**config.mk**
```make
export PLATFORM = asap7
export DESIGN_NAME = prgrom_load_ctrl
export DESIGN_NICKNAME = d
export VERILOG_FILES = /design/src/rtl/cpu_pkg.sv /design/src/rtl/rst_pulse_gen.sv /design/src/rtl/prgrom_load_ctrl.sv
export SDC_FILE = /design/constraint.sdc
export NUM_CORES = 1
export LEC_CHECK = 0
export BUFFER_PORTS_ARGS = -buffer_cell BUFx2_ASAP7_75t_R
export CORE_MARGIN = 1
export CORE_UTILIZATION = 46
export CORNER = TC
export DETAILED_ROUTE_END_ITERATION = 12
export MAX_ROUTING_LAYER = M5
export PLACE_DENSITY = 0.76
export SLEW_MARGIN = 25
export SYNTH_ARGS = -nofsm -noshare
export SYNTH_HDL_FRONTEND = slang
export SYNTH_SLANG_ARGS = --single-unit
```
**constraint.sdc**
```tcl
# times in ps, capacitances in fF
create_clock -name clock -period 290 [get_ports clock]
set_input_delay 43.5 -clock clock [delete_from_list [all_inputs] [get_ports clock]]
set_output_delay 43.5 -clock clock [all_outputs]
set_load 2 [all_outputs]
```
**src/rtl/cpu_pkg.sv**
```systemverilog
// Shared definitions for the program-ROM load path: state encoding and default sizes.
package cpu_pkg;

  typedef enum logic [1:0] {
    RUN     = 2'd0,
    LOAD    = 2'd1,
    DRAIN   = 2'd2,
    RESTART = 2'd3
  } pg_state_e;

  localparam int PRGROM_ADDR_W  = 14;
  localparam int RST_CYCLES_DEF = 4;

endpackage

```
**src/rtl/rst_pulse_gen.sv**
```systemverilog
// Loadable down-counter for timed reset pulses; busy while the count is nonzero.
module rst_pulse_gen #(
  parameter int CNT_W = 3
) (
  input  logic             clock,
  input  logic             reset,
  input  logic             load_i,
  input  logic [CNT_W-1:0] load_val_i,
  output logic             busy_o,
  output logic             last_o
);

  logic [CNT_W-1:0] cnt_q, cnt_d;

  always_comb begin
    cnt_d = cnt_q;
    if (load_i)
      cnt_d = load_val_i;
    else if (cnt_q != '0)
      cnt_d = cnt_q - 1'b1;
  end

  always_ff @(posedge clock or posedge reset) begin
    if (reset) cnt_q <= '0;
    else       cnt_q <= cnt_d;
  end

  assign busy_o = (cnt_q != '0);
  assign last_o = (cnt_q == CNT_W'(1));

endmodule

```
**src/rtl/prgrom_load_ctrl.sv**
```systemverilog
// Shares the prgrom port between instruction fetch and the UART loader,
// holding the CPU during a load and issuing a timed reset afterwards.
module prgrom_load_ctrl
  import cpu_pkg::*;
#(
  parameter int ADDR_W     = PRGROM_ADDR_W,
  parameter int RST_CYCLES = RST_CYCLES_DEF
) (
  input  logic              clock,
  input  logic              reset,
  input  logic              start_pg,
  input  logic              upg_wen,
  input  logic [ADDR_W-1:0] upg_adr,
  input  logic [31:0]       upg_dat,
  input  logic              upg_done,
  input  logic [31:0]       fetch_addr,
  output logic              rom_en,
  output logic              rom_we,
  output logic [ADDR_W-1:0] rom_addr,
  output logic [31:0]       rom_wdata,
  output logic              cpu_hold,
  output logic              cpu_rst,
  output logic              pg_mode,
  output logic [ADDR_W:0]   word_count
);

  localparam int CNT_W = $clog2(RST_CYCLES + 1);
  localparam logic [ADDR_W:0] WC_MAX = {1'b1, {ADDR_W{1'b0}}};

  pg_state_e         state_q, state_d;
  logic              wr_vld_q, wr_vld_d;
  logic [ADDR_W-1:0] wr_adr_q, wr_adr_d;
  logic [31:0]       wr_dat_q, wr_dat_d;
  logic [ADDR_W:0]   wc_q, wc_d;
  logic              pulse_load, pulse_busy, pulse_last;

  rst_pulse_gen #(.CNT_W(CNT_W)) u_rst_pulse (
    .clock      (clock),
    .reset      (reset),
    .load_i     (pulse_load),
    .load_val_i (CNT_W'(RST_CYCLES)),
    .busy_o     (pulse_busy),
    .last_o     (pulse_last)
  );

  always_comb begin
    state_d    = state_q;
    wr_vld_d   = 1'b0;
    wr_adr_d   = wr_adr_q;
    wr_dat_d   = wr_dat_q;
    wc_d       = wc_q;
    pulse_load = 1'b0;

    // A pending write retires in whichever cycle the stage is valid.
    if (wr_vld_q && wc_q != WC_MAX)
      wc_d = wc_q + 1'b1;

    unique case (state_q)
      RUN: begin
        if (start_pg) begin
          state_d = LOAD;
          wc_d    = '0;
        end
      end
      LOAD: begin
        wr_vld_d = upg_wen;
        if (upg_wen) begin
          wr_adr_d = upg_adr;
          wr_dat_d = upg_dat;
        end
        if (upg_done) state_d = DRAIN;
      end
      DRAIN: begin
        state_d    = RESTART;
        pulse_load = 1'b1;
      end
      RESTART: begin
        if (pulse_last) state_d = RUN;
      end
      default: state_d = RUN;
    endcase
  end

  always_ff @(posedge clock or posedge reset) begin
    if (reset) begin
      state_q  <= RUN;
      wr_vld_q <= 1'b0;
      wr_adr_q <= '0;
      wr_dat_q <= '0;
      wc_q     <= '0;
    end else begin
      state_q  <= state_d;
      wr_vld_q <= wr_vld_d;
      wr_adr_q <= wr_adr_d;
      wr_dat_q <= wr_dat_d;
      wc_q     <= wc_d;
    end
  end

  // Fetch path stays combinational in RUN so fetch latency is unchanged.
  always_comb begin
    rom_en    = 1'b0;
    rom_we    = 1'b0;
    rom_addr  = wr_adr_q;
    rom_wdata = wr_dat_q;
    unique case (state_q)
      RUN: begin
        rom_en   = 1'b1;
        rom_addr = fetch_addr[ADDR_W+1:2];
      end
      LOAD, DRAIN: begin
        rom_en = wr_vld_q;
        rom_we = wr_vld_q;
      end
      default: ;
    endcase
  end

  assign cpu_hold   = (state_q != RUN);
  assign pg_mode    = (state_q != RUN);
  assign cpu_rst    = (state_q == RESTART);
  assign word_count = wc_q;

  logic unused_sig;
  assign unused_sig = ^{fetch_addr[31:ADDR_W+2], fetch_addr[1:0], pulse_busy};

endmodule
```
Word level (Yosys, flattened, before mapping)

Index checks and enable logic that the tools add are counted.

Bits of input ports: 83
Logic and storage cells: 38
Bits in registers: 67
Output and inout bits: 66

$add $sub $neg: 2
Multiplexer cells: 14
Equal/unequal tests: 8
Reduce and logical (&&, ||, !) cells: 8

Operator list:

| operator              | count |
|---|---|
| $mux 15               | 3 |
| $add 15x1->15 const B | 1 |
| $ne 15x15->1 const B  | 1 |
| $mux 14               | 1 |
| $pmux 2 s4            | 1 |
| $mux 2                | 3 |
| $mux 3                | 2 |
| $eq 2x2->1 const B    | 2 |
| $ne 2x2->1 const B    | 2 |
| $reduce_bool 2->1     | 2 |
| $eq 3x1->1 const B    | 1 |
| $mux 1                | 3 |
| $reduce_and 3->1      | 1 |
| $reduce_bool 3->1     | 1 |
| $sub 3x1->3 const B   | 1 |
| $eq 2x1->1 const B    | 1 |
| $logic_not 2->1       | 1 |
| $ne 2x1->1 const B    | 1 |
| $pmux 1 s2            | 1 |
| $reduce_and 2->1      | 1 |
| $reduce_or 2->1       | 1 |
| $logic_and 1x1->1     | 1 |

Longest topological paths before layout

Gate-level depths: netlist of the first run.

Depth after elaboration: 5
Gate-level depth with buffers: 7
Mapped depth without buffers: 4

Modules after synthesis

Synthesis of the first run repeated with hierarchy kept, for this count alone.

Cell total of the unflattened synthesis: 348
Area total of the unflattened synthesis: 49.412 um^2

Modules (own cells, without submodules):

| module           | area an instance (um^2) | seq. area each (um^2) | instances | cells each |
|---|---|---|---|---|
| prgrom_load_ctrl | 46.933                  | 24.261                | 1         | 330 |
| rst_pulse_gen    | 2.479                   | 1.137                 | 1         | 18 |

Worst setup path after synthesis of the first run

OpenSTA, ideal clock, no wires.

Path kind: reg2reg
From: register wc_q[0] (netlist: word_count[0])
To: register wc_q[9] (netlist: word_count[9])
Library setup time: 20.0 ps
Cell stages (with the launch flop): 6
Path slack: 33.2 ps
Period minus slack after synthesis: 256.8 ps
Data arrival time: 236.9 ps
Data required time: 270.0 ps
Path through: DFFASRHQNx1 -> BUFx6f -> OR5x2 -> OR4x1 -> OAI21x1 -> AND3x2

Word-level cells in the longest chain between the ends: 5
Elaborated cells on any way between the ends: 6
Those cells by class: add/sub (1); eq/ne (1); mux (3); reduce/logical (1)

RTL lines:

| item                                                  | line                   | text |
|---|---|---|
| start, declared                                       | prgrom_load_ctrl.sv:34 | `logic [ADDR_W:0] wc_q, wc_d;` |
| start signal, assigned                                | prgrom_load_ctrl.sv:96 | `wc_q <= wc_d;` |
| branches (longest 2 deep; another with $add 15x1->15) | --                     |  |
| $mux 15 *                                             | prgrom_load_ctrl.sv:55 | `if (wr_vld_q && wc_q != WC_MAX)` |
| $mux 15                                               | prgrom_load_ctrl.sv:60 | `if (start_pg) begin` |
| $mux 15 *                                             | prgrom_load_ctrl.sv:58 | `unique case (state_q)` |
| via wc_d[9]                                           | prgrom_load_ctrl.sv:34 |  |

Mark *: on every way through the listed nets, which the timed path passes.
A chain may end at the register's enable or synchronous reset.

Worst setup path in the final report of the first run

From: register state_q[0]
To: output rom_addr[1]

Word-level cells in the longest chain between the ends: 2

RTL lines:

| item                   | line                    | text |
|---|---|---|
| start, declared        | prgrom_load_ctrl.sv:30  | `pg_state_e state_q, state_d;` |
| start signal, assigned | prgrom_load_ctrl.sv:92  | `state_q <= state_d;` |
| $logic_not 2->1        | prgrom_load_ctrl.sv:106 | `unique case (state_q)` |
| $mux 14                | prgrom_load_ctrl.sv:106 |  |
| end, declared          | prgrom_load_ctrl.sv:19  | `output logic [ADDR_W-1:0] rom_addr,` |

No other way between the ends.

==> results of run 1 <==
-- kinds of logic after synthesis --
family	Yosys count	synth area share
simple gates	106	0.2009
compound gates	81	0.1725
buf+inv	77	0.08669
flops	67	0.5317
xor+xnor	2	0.007326
other cells	1	0.0009158
-- worst max-delay path, cell delays in order, from the launching register on --
cell and delay (ps):
DFFASRHQNx1_ASAP7_75t_R 72, AND2x4_ASAP7_75t_R 31, BUFx12f_ASAP7_75t_R 22, NOR2x1_ASAP7_75t_R 11
AO21x1_ASAP7_75t_R 24, BUFx3_ASAP7_75t_R 20
-- per-layer routing --
metal / GRT usage / wire, um
M7: - / 0
M6: - / 0
M3: 0.1458 / 428
M2: 0.1794 / 369
M4: 0.03956 / 117
M5: 0.03925 / 59
-- sequential cells by signal (all words and copies together), names as in the netlist --
register / cells
word_count: 15
rom_wdata: 32
state_q: 2
wr_adr_q: 14
u_rst_pulse.cnt_q: 3
wr_vld_q: 1
-- area by class of cell --
class	count	area (um^2)	share of cell area
timing repair buffer	166	13.01	0.1969
tie	67	2.931	0.04437
tap	74	2.158	0.03267
multi-input combinational	189	18.53	0.2806
clock inverter	5	0.4228	0.006402
inverter	57	2.566	0.03885
clock buffer	11	1.035	0.01567
sequential	67	25.40	0.3845
-- worst max-delay path by stage --
stage	start	to	slack [ps]	cells past startpoint
3_3_place_gp	word_count[3]	word_count[14]	26	4
5_1_grt	state_q[0]	rom_addr[8]	-13	5
3_5_place_dp	word_count[3]	word_count[14]	25	4
4_1_cts	state_q[1]	rom_addr[7]	-9	5
6_report	state_q[0]	rom_addr[1]	0.2	5
2_1_floorplan	word_count[0]	word_count[9]	33	5
-- power by group --
group          total (mW)  internal, mW  switching (mW)  leakage (nW)
Sequential          0.480         0.417          0.0625          11.9
Combinational       0.723         0.391           0.333          36.2
Clock               0.168        0.0652           0.103          1.65
-- placed cells by master (no fill, tap or decap), types with 7 or more instances in the layout --
master / n
AO21x1_ASAP7_75t_R: 18
BUFx2_ASAP7_75t_R: 141
BUFx3_ASAP7_75t_R: 29
DFFASRHQNx1_ASAP7_75t_R: 67
INVx1_ASAP7_75t_R: 53
NAND2x1_ASAP7_75t_R: 22
NOR2x1_ASAP7_75t_R: 13
OA21x2_ASAP7_75t_R: 47
OAI21x1_ASAP7_75t_R: 8
OR2x2_ASAP7_75t_R: 36
OR3x1_ASAP7_75t_R: 7
TIEHIx1_ASAP7_75t_R: 67
-- cell usage after synthesis (all sizes together), types with 2 or more instances --
| master | number |
|---|---|
| OA21 | 47 |
| BUF | 20 |
| AOI21 | 3 |
| AND2 | 4 |
| OAI21 | 8 |
| OR3 | 8 |
| OR2 | 36 |
| OA211 | 5 |
| OR4 | 2 |
| AND3 | 9 |
| NAND2 | 23 |
| INV | 57 |
| NOR2 | 17 |
| AND4 | 4 |
| OR5 | 2 |
| DFFASRHQN | 67 |
| AO21 | 18 |
| XNOR2 | 2 |
-- metrics by stage --
| stage | power (mW) | setup TNS (ps) | hold WS (ps) | cell area, um^2 | setup slack [ps] |
|---|---|---|---|---|---|
| global route | 1.426 | -168.1 | 1.493 | 66.05 | -13.00 |
| global placement | 1.146 | 0 | 70.43 | 61.98 | 26.45 |
| detailed placement | 1.153 | 0 | 70.60 | 61.98 | 24.70 |
| finish | 1.372 | 0 | 9.096 | 66.05 | 0.1614 |
| floorplan | 0.9604 | 0 | 54.17 | 50.65 | 33.16 |
| CTS | 1.361 | -91.11 | 7.311 | 65.54 | -8.685 |
-- repair_timing --
action / 4_1_cts / 5_1_grt
setup endpoints to repair: 15 / 16
setup buffers: 4 / 3
resized for setup: 20 / 5
pin swaps: 2 / 4
hold buffers: 15 / 0
endpoints found under the hold margin: 36 / 0
gates cloned: 1 / 0
==> run summary, run 1 <==
• count of cells along the worst register-to-register path: 6
• floorplan die height: 12.19 um
• effective utilization at floorplan: 0.4710
• remaining global-route overflow: 0
• final hold violation count: 0
• antenna cells: 0
• outcome: finished, final reports clean
• area of the mapped netlist: 47.76 um^2
• Final setup viols: 0
• library cell with the largest summed area after synthesis: DFFASRHQNx1_ASAP7_75t_R
• proportion of layout cells with a drive suffix above 1: 0.5142
• post-synthesis area per instance: 0.1430 um^2
• worst max-slew margin expressed relative to the limit: 0.5954
• worst-case clock skew: 5.738 ps
• leading cell types by total area after synthesis: DFFASRHQNx1_ASAP7_75t_R, OA21x2_ASAP7_75t_R, OR2x2_ASAP7_75t_R
• detail-routed via count per cell: 5.761
• flip-flop cell with the highest count after synthesis: DFFASRHQNx1_ASAP7_75t_R
• hold-critical path depth: 3
• number of iterations in the first detailed-routing pass: 2
• distinct cell type count of the synthesized netlist: 28
• number of remaining DRC errors: 0
• internal reg-to-reg setup slack: 12 ps
• dpl hpwl: 733.5 um
• maximum clock rate: 3450 MHz
• core region area: 101.4 um^2
• Fill cells: 558
• Core Rows: 37
• R2R Path Start: state_q[1]
• Area growth syn-to-layout: 38.28%
• antenna-violating nets left: 0
• CTS Sinks: 67
• unrepaired setup endpoints after global routing: true
• share of synthesized area occupied by flip-flops and latches: 0.5317
• horizontal extent of the die: 12.19 um
• CTS tree: built
• overall via count from detail_route: 3,664
• worst setup path class: reg -> out
• Post-Route WL: 974 um
• number of maximum-capacitance constraint violations: 0
• Non-Filler Instances: 636
• max-slew violation count: 0
• Routed wire per std cell: 1.531 um
• number of global-route vias before repair: 3,503
• warnings from Yosys: 1
• shortest clock period the worst path allows after layout: 289.8 ps
• die area: 148.6 um^2
• TritonCTS Buffers: 9
• slew at the pin closest to its max-slew limit: 129.5 ps
• critical path peak fanout: 13
• global-route wire length before repair: 1580 um
• launching element type of the critical path: flip-flop
• placer congestion estimate: 0.5894
• CTS root buf: BUFx2_ASAP7_75t_R
• initial DRC count: 32
• Worst-path clk slew: 37 ps
• H-tree depth: 3
• crit share post-route: 0.9994
• Max rail drop VDD: 8777 uV
• Cell Pwr Density: 20,770 mW/mm^2
• I/O pin count: 149
• Min-Delay Endpoint: rom_wdata[11]
• number of placed instances with taps included: 597
• final core utilization: 0.6512
• Hold Crit Start: upg_dat[11]
• leakage dissipation: 49.75 nW
• number of instances in the synthesized netlist: 334
• total routing usage reported by global routing: 0.1057
• final-stage net count: 640
• worst flop-to-flop path endpoint: rom_wdata[15]
• # port buffers: 130
• critical path arrival: 246 ps
• portion of synthesized cell area occupied by the leading cell type: 0.5317
• FFs w/ async S/R, synth: 1.000
• later-pin clock latency in the skew report: 64 ps
• Clock Tree Buf Depth: 2
• pin count of the biggest net entering global routing: 46
• Crit. End Element: output port
• endpoint required time on the critical path: 247 ps
• class of the worst hold path: in -> reg
• FF+latch count, synth: 67
Note: power is estimated with default switching activity, not from simulation.
==> run 2: changes to the inputs <==
--- a/config.mk
+++ b/config.mk
@@ -6,12 +6,13 @@
 export NUM_CORES = 1
 export LEC_CHECK = 0
 export BUFFER_PORTS_ARGS = -buffer_cell BUFx2_ASAP7_75t_R
-export CORE_MARGIN = 1
-export CORE_UTILIZATION = 46
+export CORE_MARGIN = 0.75
+export CORE_UTILIZATION = 51
 export CORNER = TC
+export CTS_BUF_LIST = BUFx4_ASAP7_75t_R BUFx8_ASAP7_75t_R
 export DETAILED_ROUTE_END_ITERATION = 12
 export MAX_ROUTING_LAYER = M5
-export PLACE_DENSITY = 0.76
+export PLACE_DENSITY = 0.83
 export SLEW_MARGIN = 25
 export SYNTH_ARGS = -nofsm -noshare
 export SYNTH_HDL_FRONTEND = slang
==> run summary, run 2 (synthesized netlist as in run 1, its figures left out) <==
• die area: 124.9 um^2, -16%
• Worst-path clk slew: 20 ps, -17 ps
• I/O pin count: 149, unchanged
• launching element type of the critical path: flip-flop
• antenna-violating nets left: 0, unchanged
• leakage dissipation: 49.16 nW, -1.2%
• part of the total power dissipated in the clock network: 0.124, about the same
• later-pin clock latency in the skew report: 62 ps, -3 ps
• number of global-route vias before repair: 3,645, +4.1%
• R2R Path Start: word_count[3]
• core region area: 91.34 um^2, -9.9%
• worst-case clock skew: 4.307 ps, -1.431 ps
• outcome: finished, final reports clean
• number of iterations in the first detailed-routing pass: 4, +2
• max-slew violation count: 0, unchanged
• unrepaired setup endpoints after global routing: true
• number of remaining DRC errors: 0, unchanged
• Non-Filler Instances: 615, -3.3%
• highest-delay cell along the critical path: DFFASRHQNx1_ASAP7_75t_R
• Post-Route WL: 985 um, +1.1%
• horizontal extent of the die: 11.18 um, -8.3%
• Core Rows: 35, -5.4%
• critical path peak fanout: 4, -9
• Post-CTS Hold Fix Bufs: 0, -15
• Largest register FFs: 32, unchanged
• detail-routed via count per cell: 5.997, +4.1%
• design internal power: 0.8883 mW, +1.7%
• antenna cells: 0, unchanged
• worst setup path class: reg -> out
• dpl hpwl: 725 um, -1.2%
• setup TNS: 0 ps, unchanged
• worst max-slew margin expressed relative to the limit: 0.6306, +0.03517
• global-route wire length before repair: 1560 um, -1.3%
• total routing usage reported by global routing: 0.1249, +0.01917
• number of maximum-capacitance constraint violations: 0, unchanged
• most frequent cells in the layout: BUFx2_ASAP7_75t_R, DFFASRHQNx1_ASAP7_75t_R, TIEHIx1_ASAP7_75t_R
• overall via count from detail_route: 3,688, +0.66%
• TritonCTS Buffers: 9, unchanged
• worst hold slack across all endpoints: 2.743 ps, -6.354 ps
• slew at the pin closest to its max-slew limit: 118.2 ps, -11.26 ps
• Area growth syn-to-layout: 35.78%
• CTS Sinks: 67, unchanged
• pin count of the biggest net entering global routing: 68, +48%
• Clock Tree Buf Depth: 2, unchanged
• number of placed instances with taps included: 592, -0.84%
• proportion of layout cells with a drive suffix above 1: 0.4917, -0.02249
• worst flop-to-flop path endpoint: word_count[14]
• final hold violation count: 0, unchanged
• Crit. End Element: output port
• cell breakdown of the critical path: BUFx3, BUFx6f, NAND2x2, AOI21x1, OR2x2, BUFx3
• H-tree depth: 3, unchanged
• power dissipated by switching net loads: 0.4853 mW, -2.6%
• critical path arrival: 245 ps, about the same
• cell seen most often among critical-path stages: BUFx3_ASAP7_75t_R
• floorplan die height: 11.18 um, -8.3%
• Routed wire per std cell: 1.602 um, +4.6%
• remaining global-route overflow: 0, unchanged
• Cell Pwr Density: 21,180 mW/mm^2, +2.0%
• combinational power share: 0.525, -0.002
• internal reg-to-reg setup slack: 17 ps, +5 ps
• CTS root buf: BUFx4_ASAP7_75t_R
• leading cell type in the layout, fill and taps excluded: BUFx2_ASAP7_75t_R
• # port buffers: 130, unchanged
• crit share post-route: 0.9963, -0.003178
• final-stage net count: 625, -2.3%
• CTS tree: built
• placer congestion estimate: 0.5851, -0.73%
• Fill cells: 491, -12%
• sequential share of power: 0.351, about the same
• sw frac: 0.3533, -0.01014
• final core utilization: 0.7100, +0.05874
• maximum clock rate: 3461 MHz, +0.32%
• initial DRC count: 116, +260%
• delay of the slowest cell on the worst path: 70 ps, -2 ps
• Max rail drop VDD: 8291 uV, -5.5%
• Final setup viols: 0, unchanged
• class of the worst hold path: in -> async
• endpoint required time on the critical path: 247 ps, about the same
• count of cells along the worst register-to-register path: 4, -2
• effective utilization at floorplan: 0.5229, +0.05194
• shortest clock period the worst path allows after layout: 288.9 ps, -0.9215 ps
-- run 2: per-stage QoR --
stage	instance area (um^2)	total power, mW	worst slack, ps
detailed placement	61.83	1.148	22.38
CTS	63.86	1.335	-2.582
global placement	61.83	1.137	27.16
global route	64.85	1.423	-8.543
floorplan	50.65	0.9604	33.16
finish	64.85	1.374	1.083
-- run 2: power groups by stage --
stage | Combinational [mW] | Sequential (mW) | Clock, mW
2_1_floorplan | 0.477 | 0.483 | 0
3_3_place_gp | 0.650 | 0.487 | 0
3_5_place_dp | 0.657 | 0.491 | 0
4_1_cts | 0.682 | 0.481 | 0.172
5_1_grt | 0.754 | 0.488 | 0.180
6_report | 0.721 | 0.482 | 0.171
-- run 2: worst max-delay path by stage --
stage                   from        endpoint  depth (start not counted)
3_3_place_gp   word_count[3]   word_count[9]                          4
3_5_place_dp   word_count[3]  word_count[14]                          4
6_report          state_q[1]          rom_en                          6
4_1_cts           state_q[0]     rom_addr[7]                          5
5_1_grt           state_q[1]          rom_en                          6
2_1_floorplan  word_count[0]   word_count[9]                          5
-- run 2: area by class of cell --
class	instances	area (um^2)	share of cell area
clock buffers	11	1.268	0.01956
repair buffers	151	12.15	0.1873
flip-flops and latches	67	25.40	0.3916
clock inverters	3	0.1750	0.002698
well taps	70	2.041	0.03147
tie cells	67	2.931	0.04519
inverters	57	2.537	0.03912
multi-input cells	189	18.36	0.2830
-- run 2: timing repair --
item | 4_1_cts | 5_1_grt
cloned | 0 | 2
pin swaps | 2 | 4
resized for setup | 3 | 23
setup endpoints to repair | 17 | 15
setup buffers | 5 | 2
-- run 2: per-layer routing --
| layer | vias to the layer above | wire length [um] | track usage |
|---|---|---|---|
| M5 | 0 | 49 | 0.04018 |
| M2 | 1923 | 343 | 0.2065 |
| M1 | 1395 | - | - |
| M4 | 68 | 125 | 0.04551 |
| M3 | 302 | 467 | 0.1830 |
| M6 | 0 | 0 | - |
| M7 | - | 0 | - |
-- run 2: critical path, delay by kind of cell (launching register included) --
family          cells  cell delay [ps]
simple gates        2               34
compound gates      1               12
flops               1               70
buf+inv             3               68
==> run 3: changes to the inputs <==
--- a/config.mk
+++ b/config.mk
@@ -7,12 +7,12 @@
 export LEC_CHECK = 0
 export BUFFER_PORTS_ARGS = -buffer_cell BUFx2_ASAP7_75t_R
 export CORE_MARGIN = 0.75
-export CORE_UTILIZATION = 51
+export CORE_UTILIZATION = 50
 export CORNER = TC
-export CTS_BUF_LIST = BUFx4_ASAP7_75t_R BUFx8_ASAP7_75t_R
+export CTS_BUF_LIST = BUFx16f_ASAP7_75t_R
 export DETAILED_ROUTE_END_ITERATION = 12
 export MAX_ROUTING_LAYER = M5
-export PLACE_DENSITY = 0.83
+export PLACE_DENSITY = 0.82
 export SLEW_MARGIN = 25
 export SYNTH_ARGS = -nofsm -noshare
 export SYNTH_HDL_FRONTEND = slang
==> run summary, run 3 (synthesized netlist as in run 1, its figures left out) <==
• delay of the slowest cell on the worst path: 70 ps, about the same
• endpoint required time on the critical path: 247 ps, about the same
• Area growth syn-to-layout: 37.52%
• crit share post-route: 0.9810, -0.01527
• core region area: 91.85 um^2, +0.56%
• worst max-slew margin expressed relative to the limit: 0.6443, +0.01370
• antenna cells: 0, unchanged
• Cell Pwr Density: 23,000 mW/mm^2, +8.6%
• H-tree depth: 3, unchanged
• Core Rows: 35, unchanged
• number of remaining DRC errors: 0, unchanged
• Max rail drop VDD: 8800 uV, +6.1%
• max-slew violation count: 0, unchanged
• Routed wire per std cell: 1.592 um, -0.63%
• Crit. End Element: output port
• outcome: finished, final reports clean
• placer congestion estimate: 0.5733, -2.0%
• crit path setup slack, layout: 5.511 ps, +4.428 ps
• final-stage net count: 620, -0.80%
• Fill cells: 515, +4.9%
• later-pin clock latency in the skew report: 46 ps, -15 ps
• overall via count from detail_route: 3,679, -0.24%
• worst path bufs/invs: 2, -1
• leading cell type in the layout, fill and taps excluded: BUFx2_ASAP7_75t_R
• CTS root buf: BUFx16f_ASAP7_75t_R
• horizontal extent of the die: 11.27 um, +0.86%
• worst setup path class: reg -> out
• critical path peak fanout: 15, +11
• Final setup viols: 0, unchanged
• proportion of layout cells with a drive suffix above 1: 0.4834, -0.008348
• most frequent cells in the layout: BUFx2_ASAP7_75t_R, DFFASRHQNx1_ASAP7_75t_R, TIEHIx1_ASAP7_75t_R
• Worst-path clk slew: 11 ps, -9 ps
• number of iterations in the first detailed-routing pass: 4, unchanged
• I/O pin count: 149, unchanged
• launching element type of the critical path: flip-flop
• remaining global-route overflow: 0, unchanged
• setup TNS: 0 ps, unchanged
• dpl hpwl: 738 um, +1.8%
• kind of cell adding the most delay to the critical path: flip-flops
• final hold violation count: 0, unchanged
• final core utilization: 0.7151, +0.005103
• number of maximum-capacitance constraint violations: 0, unchanged
• CTS Sinks: 67, unchanged
• pin count of the biggest net entering global routing: 49, -28%
• cell breakdown of the critical path: AND2x2, BUFx4, AO21x1, BUFx2
• total routing usage reported by global routing: 0.1250, about the same
• slew at the pin closest to its max-slew limit: 113.8 ps, -4.385 ps
• global-route wire length before repair: 1575 um, +0.96%
• detail-routed via count per cell: 6.011, +0.24%
• leakage dissipation: 50.49 nW, +2.7%
• floorplan die height: 11.27 um, +0.86%
• shortest clock period the worst path allows after layout: 284.5 ps, -4.428 ps
• Largest register FFs: 32, unchanged
• pre-CTS setup slack: 23.78 ps, +1.403 ps
• Post-CTS Hold Fix Bufs: 0, unchanged
• antenna-violating nets left: 0, unchanged
• worst hold slack across all endpoints: 16.75 ps, +14.01 ps
• class of the worst hold path: in -> async
• number of global-route vias before repair: 3,676, +0.85%
• critical path arrival: 241 ps, -4 ps
• Post-Route WL: 974 um, -1.1%
• cell area after layout: 65.68 um^2, +1.3%
• highest-delay cell along the critical path: DFFASRHQNx1_ASAP7_75t_R
• worst-case clock skew: 3.337 ps, -0.9698 ps
• Clock Tree Buf Depth: 2, unchanged
• maximum clock rate: 3515 MHz, +1.6%
• TritonCTS Buffers: 9, unchanged
• CTS tree: built
• effective utilization at floorplan: 0.5200, -0.002903
• initial DRC count: 47, -59%
• # port buffers: 130, unchanged
• die area: 127.1 um^2, +1.7%
• area of placed instances: 61.78 um^2, about the same
==> run 3: per-stage QoR <==
stage / std cells / total power [mW]
after floorplan: 400 / 0.9604
after global placement: 592 / 1.138
after detailed placement: 592 / 1.149
after CTS: 609 / 1.503
after global routing: 612 / 1.562
final: 612 / 1.511
==> run 3: report_power, final <==
| part | internal [mW] | switching, mW |
|---|---|---|
| Combinational | 0.353 | 0.324 |
| Sequential | 0.423 | 0.0607 |
| Clock | 0.222 | 0.129 |
==> run 3: worst paths after layout <==
| check | start | to | slack [ps] | cells past startpoint |
|---|---|---|---|---|
| worst min register to register | rom_wdata[23] | rom_wdata[23] | 72 | 2 |
| worst max-delay path | state_q[1] | rom_addr[9] | 6 | 4 |
| min in group clock | upg_adr[0] | wr_adr_q[0] | 21 | 2 |
| max in group asynchronous | reset | state_q[0] | 179 | 3 |
| worst max register to register | word_count[3] | word_count[14] | 20 | 4 |
| worst min-delay path | reset | word_count[2] | 17 | 2 |
==> run 3: area by class of cell <==
cell class                      instances  area (um^2)  area share
Clock buffer                            9        2.887     0.04395
Clock inverter                          7       0.5395    0.008213
Sequential cell                        67        25.40      0.3867
Timing Repair Buffer                  146        11.18      0.1703
Tap cell                               70        2.041     0.03108
Inverter                               57        2.522     0.03840
Multi-Input combinational cell        189        18.18      0.2768
Tie cell                               67        2.931     0.04462
==> run 3: layer usage <==
layer	share of wire	routed length (um)	global-route usage
M2	0.35	342	0.2175
M3	0.47	453	0.1769
M4	0.12	115	0.03488
M5	0.064	62	0.04765
M6	0	0	-
M7	0	0	-
==> run 3: worst register-to-register path: stages (launching register included) <==
cell and delay (ps):
DFFASRHQNx1_ASAP7_75t_R 73, OR5x1_ASAP7_75t_R 57, OR3x1_ASAP7_75t_R 63, OAI21x1_ASAP7_75t_R 27, AND3x2_ASAP7_75t_R 30
==> run 3: what timing repair did <==
| action | 4_1_cts | 5_1_grt |
|---|---|---|
| pin swaps | 0 | 1 |
| cloned | 0 | 1 |
| gates resized for setup | 0 | 2 |
| endpoints found under the setup margin | 15 | 14 |
| setup buffers | 1 | 2 |
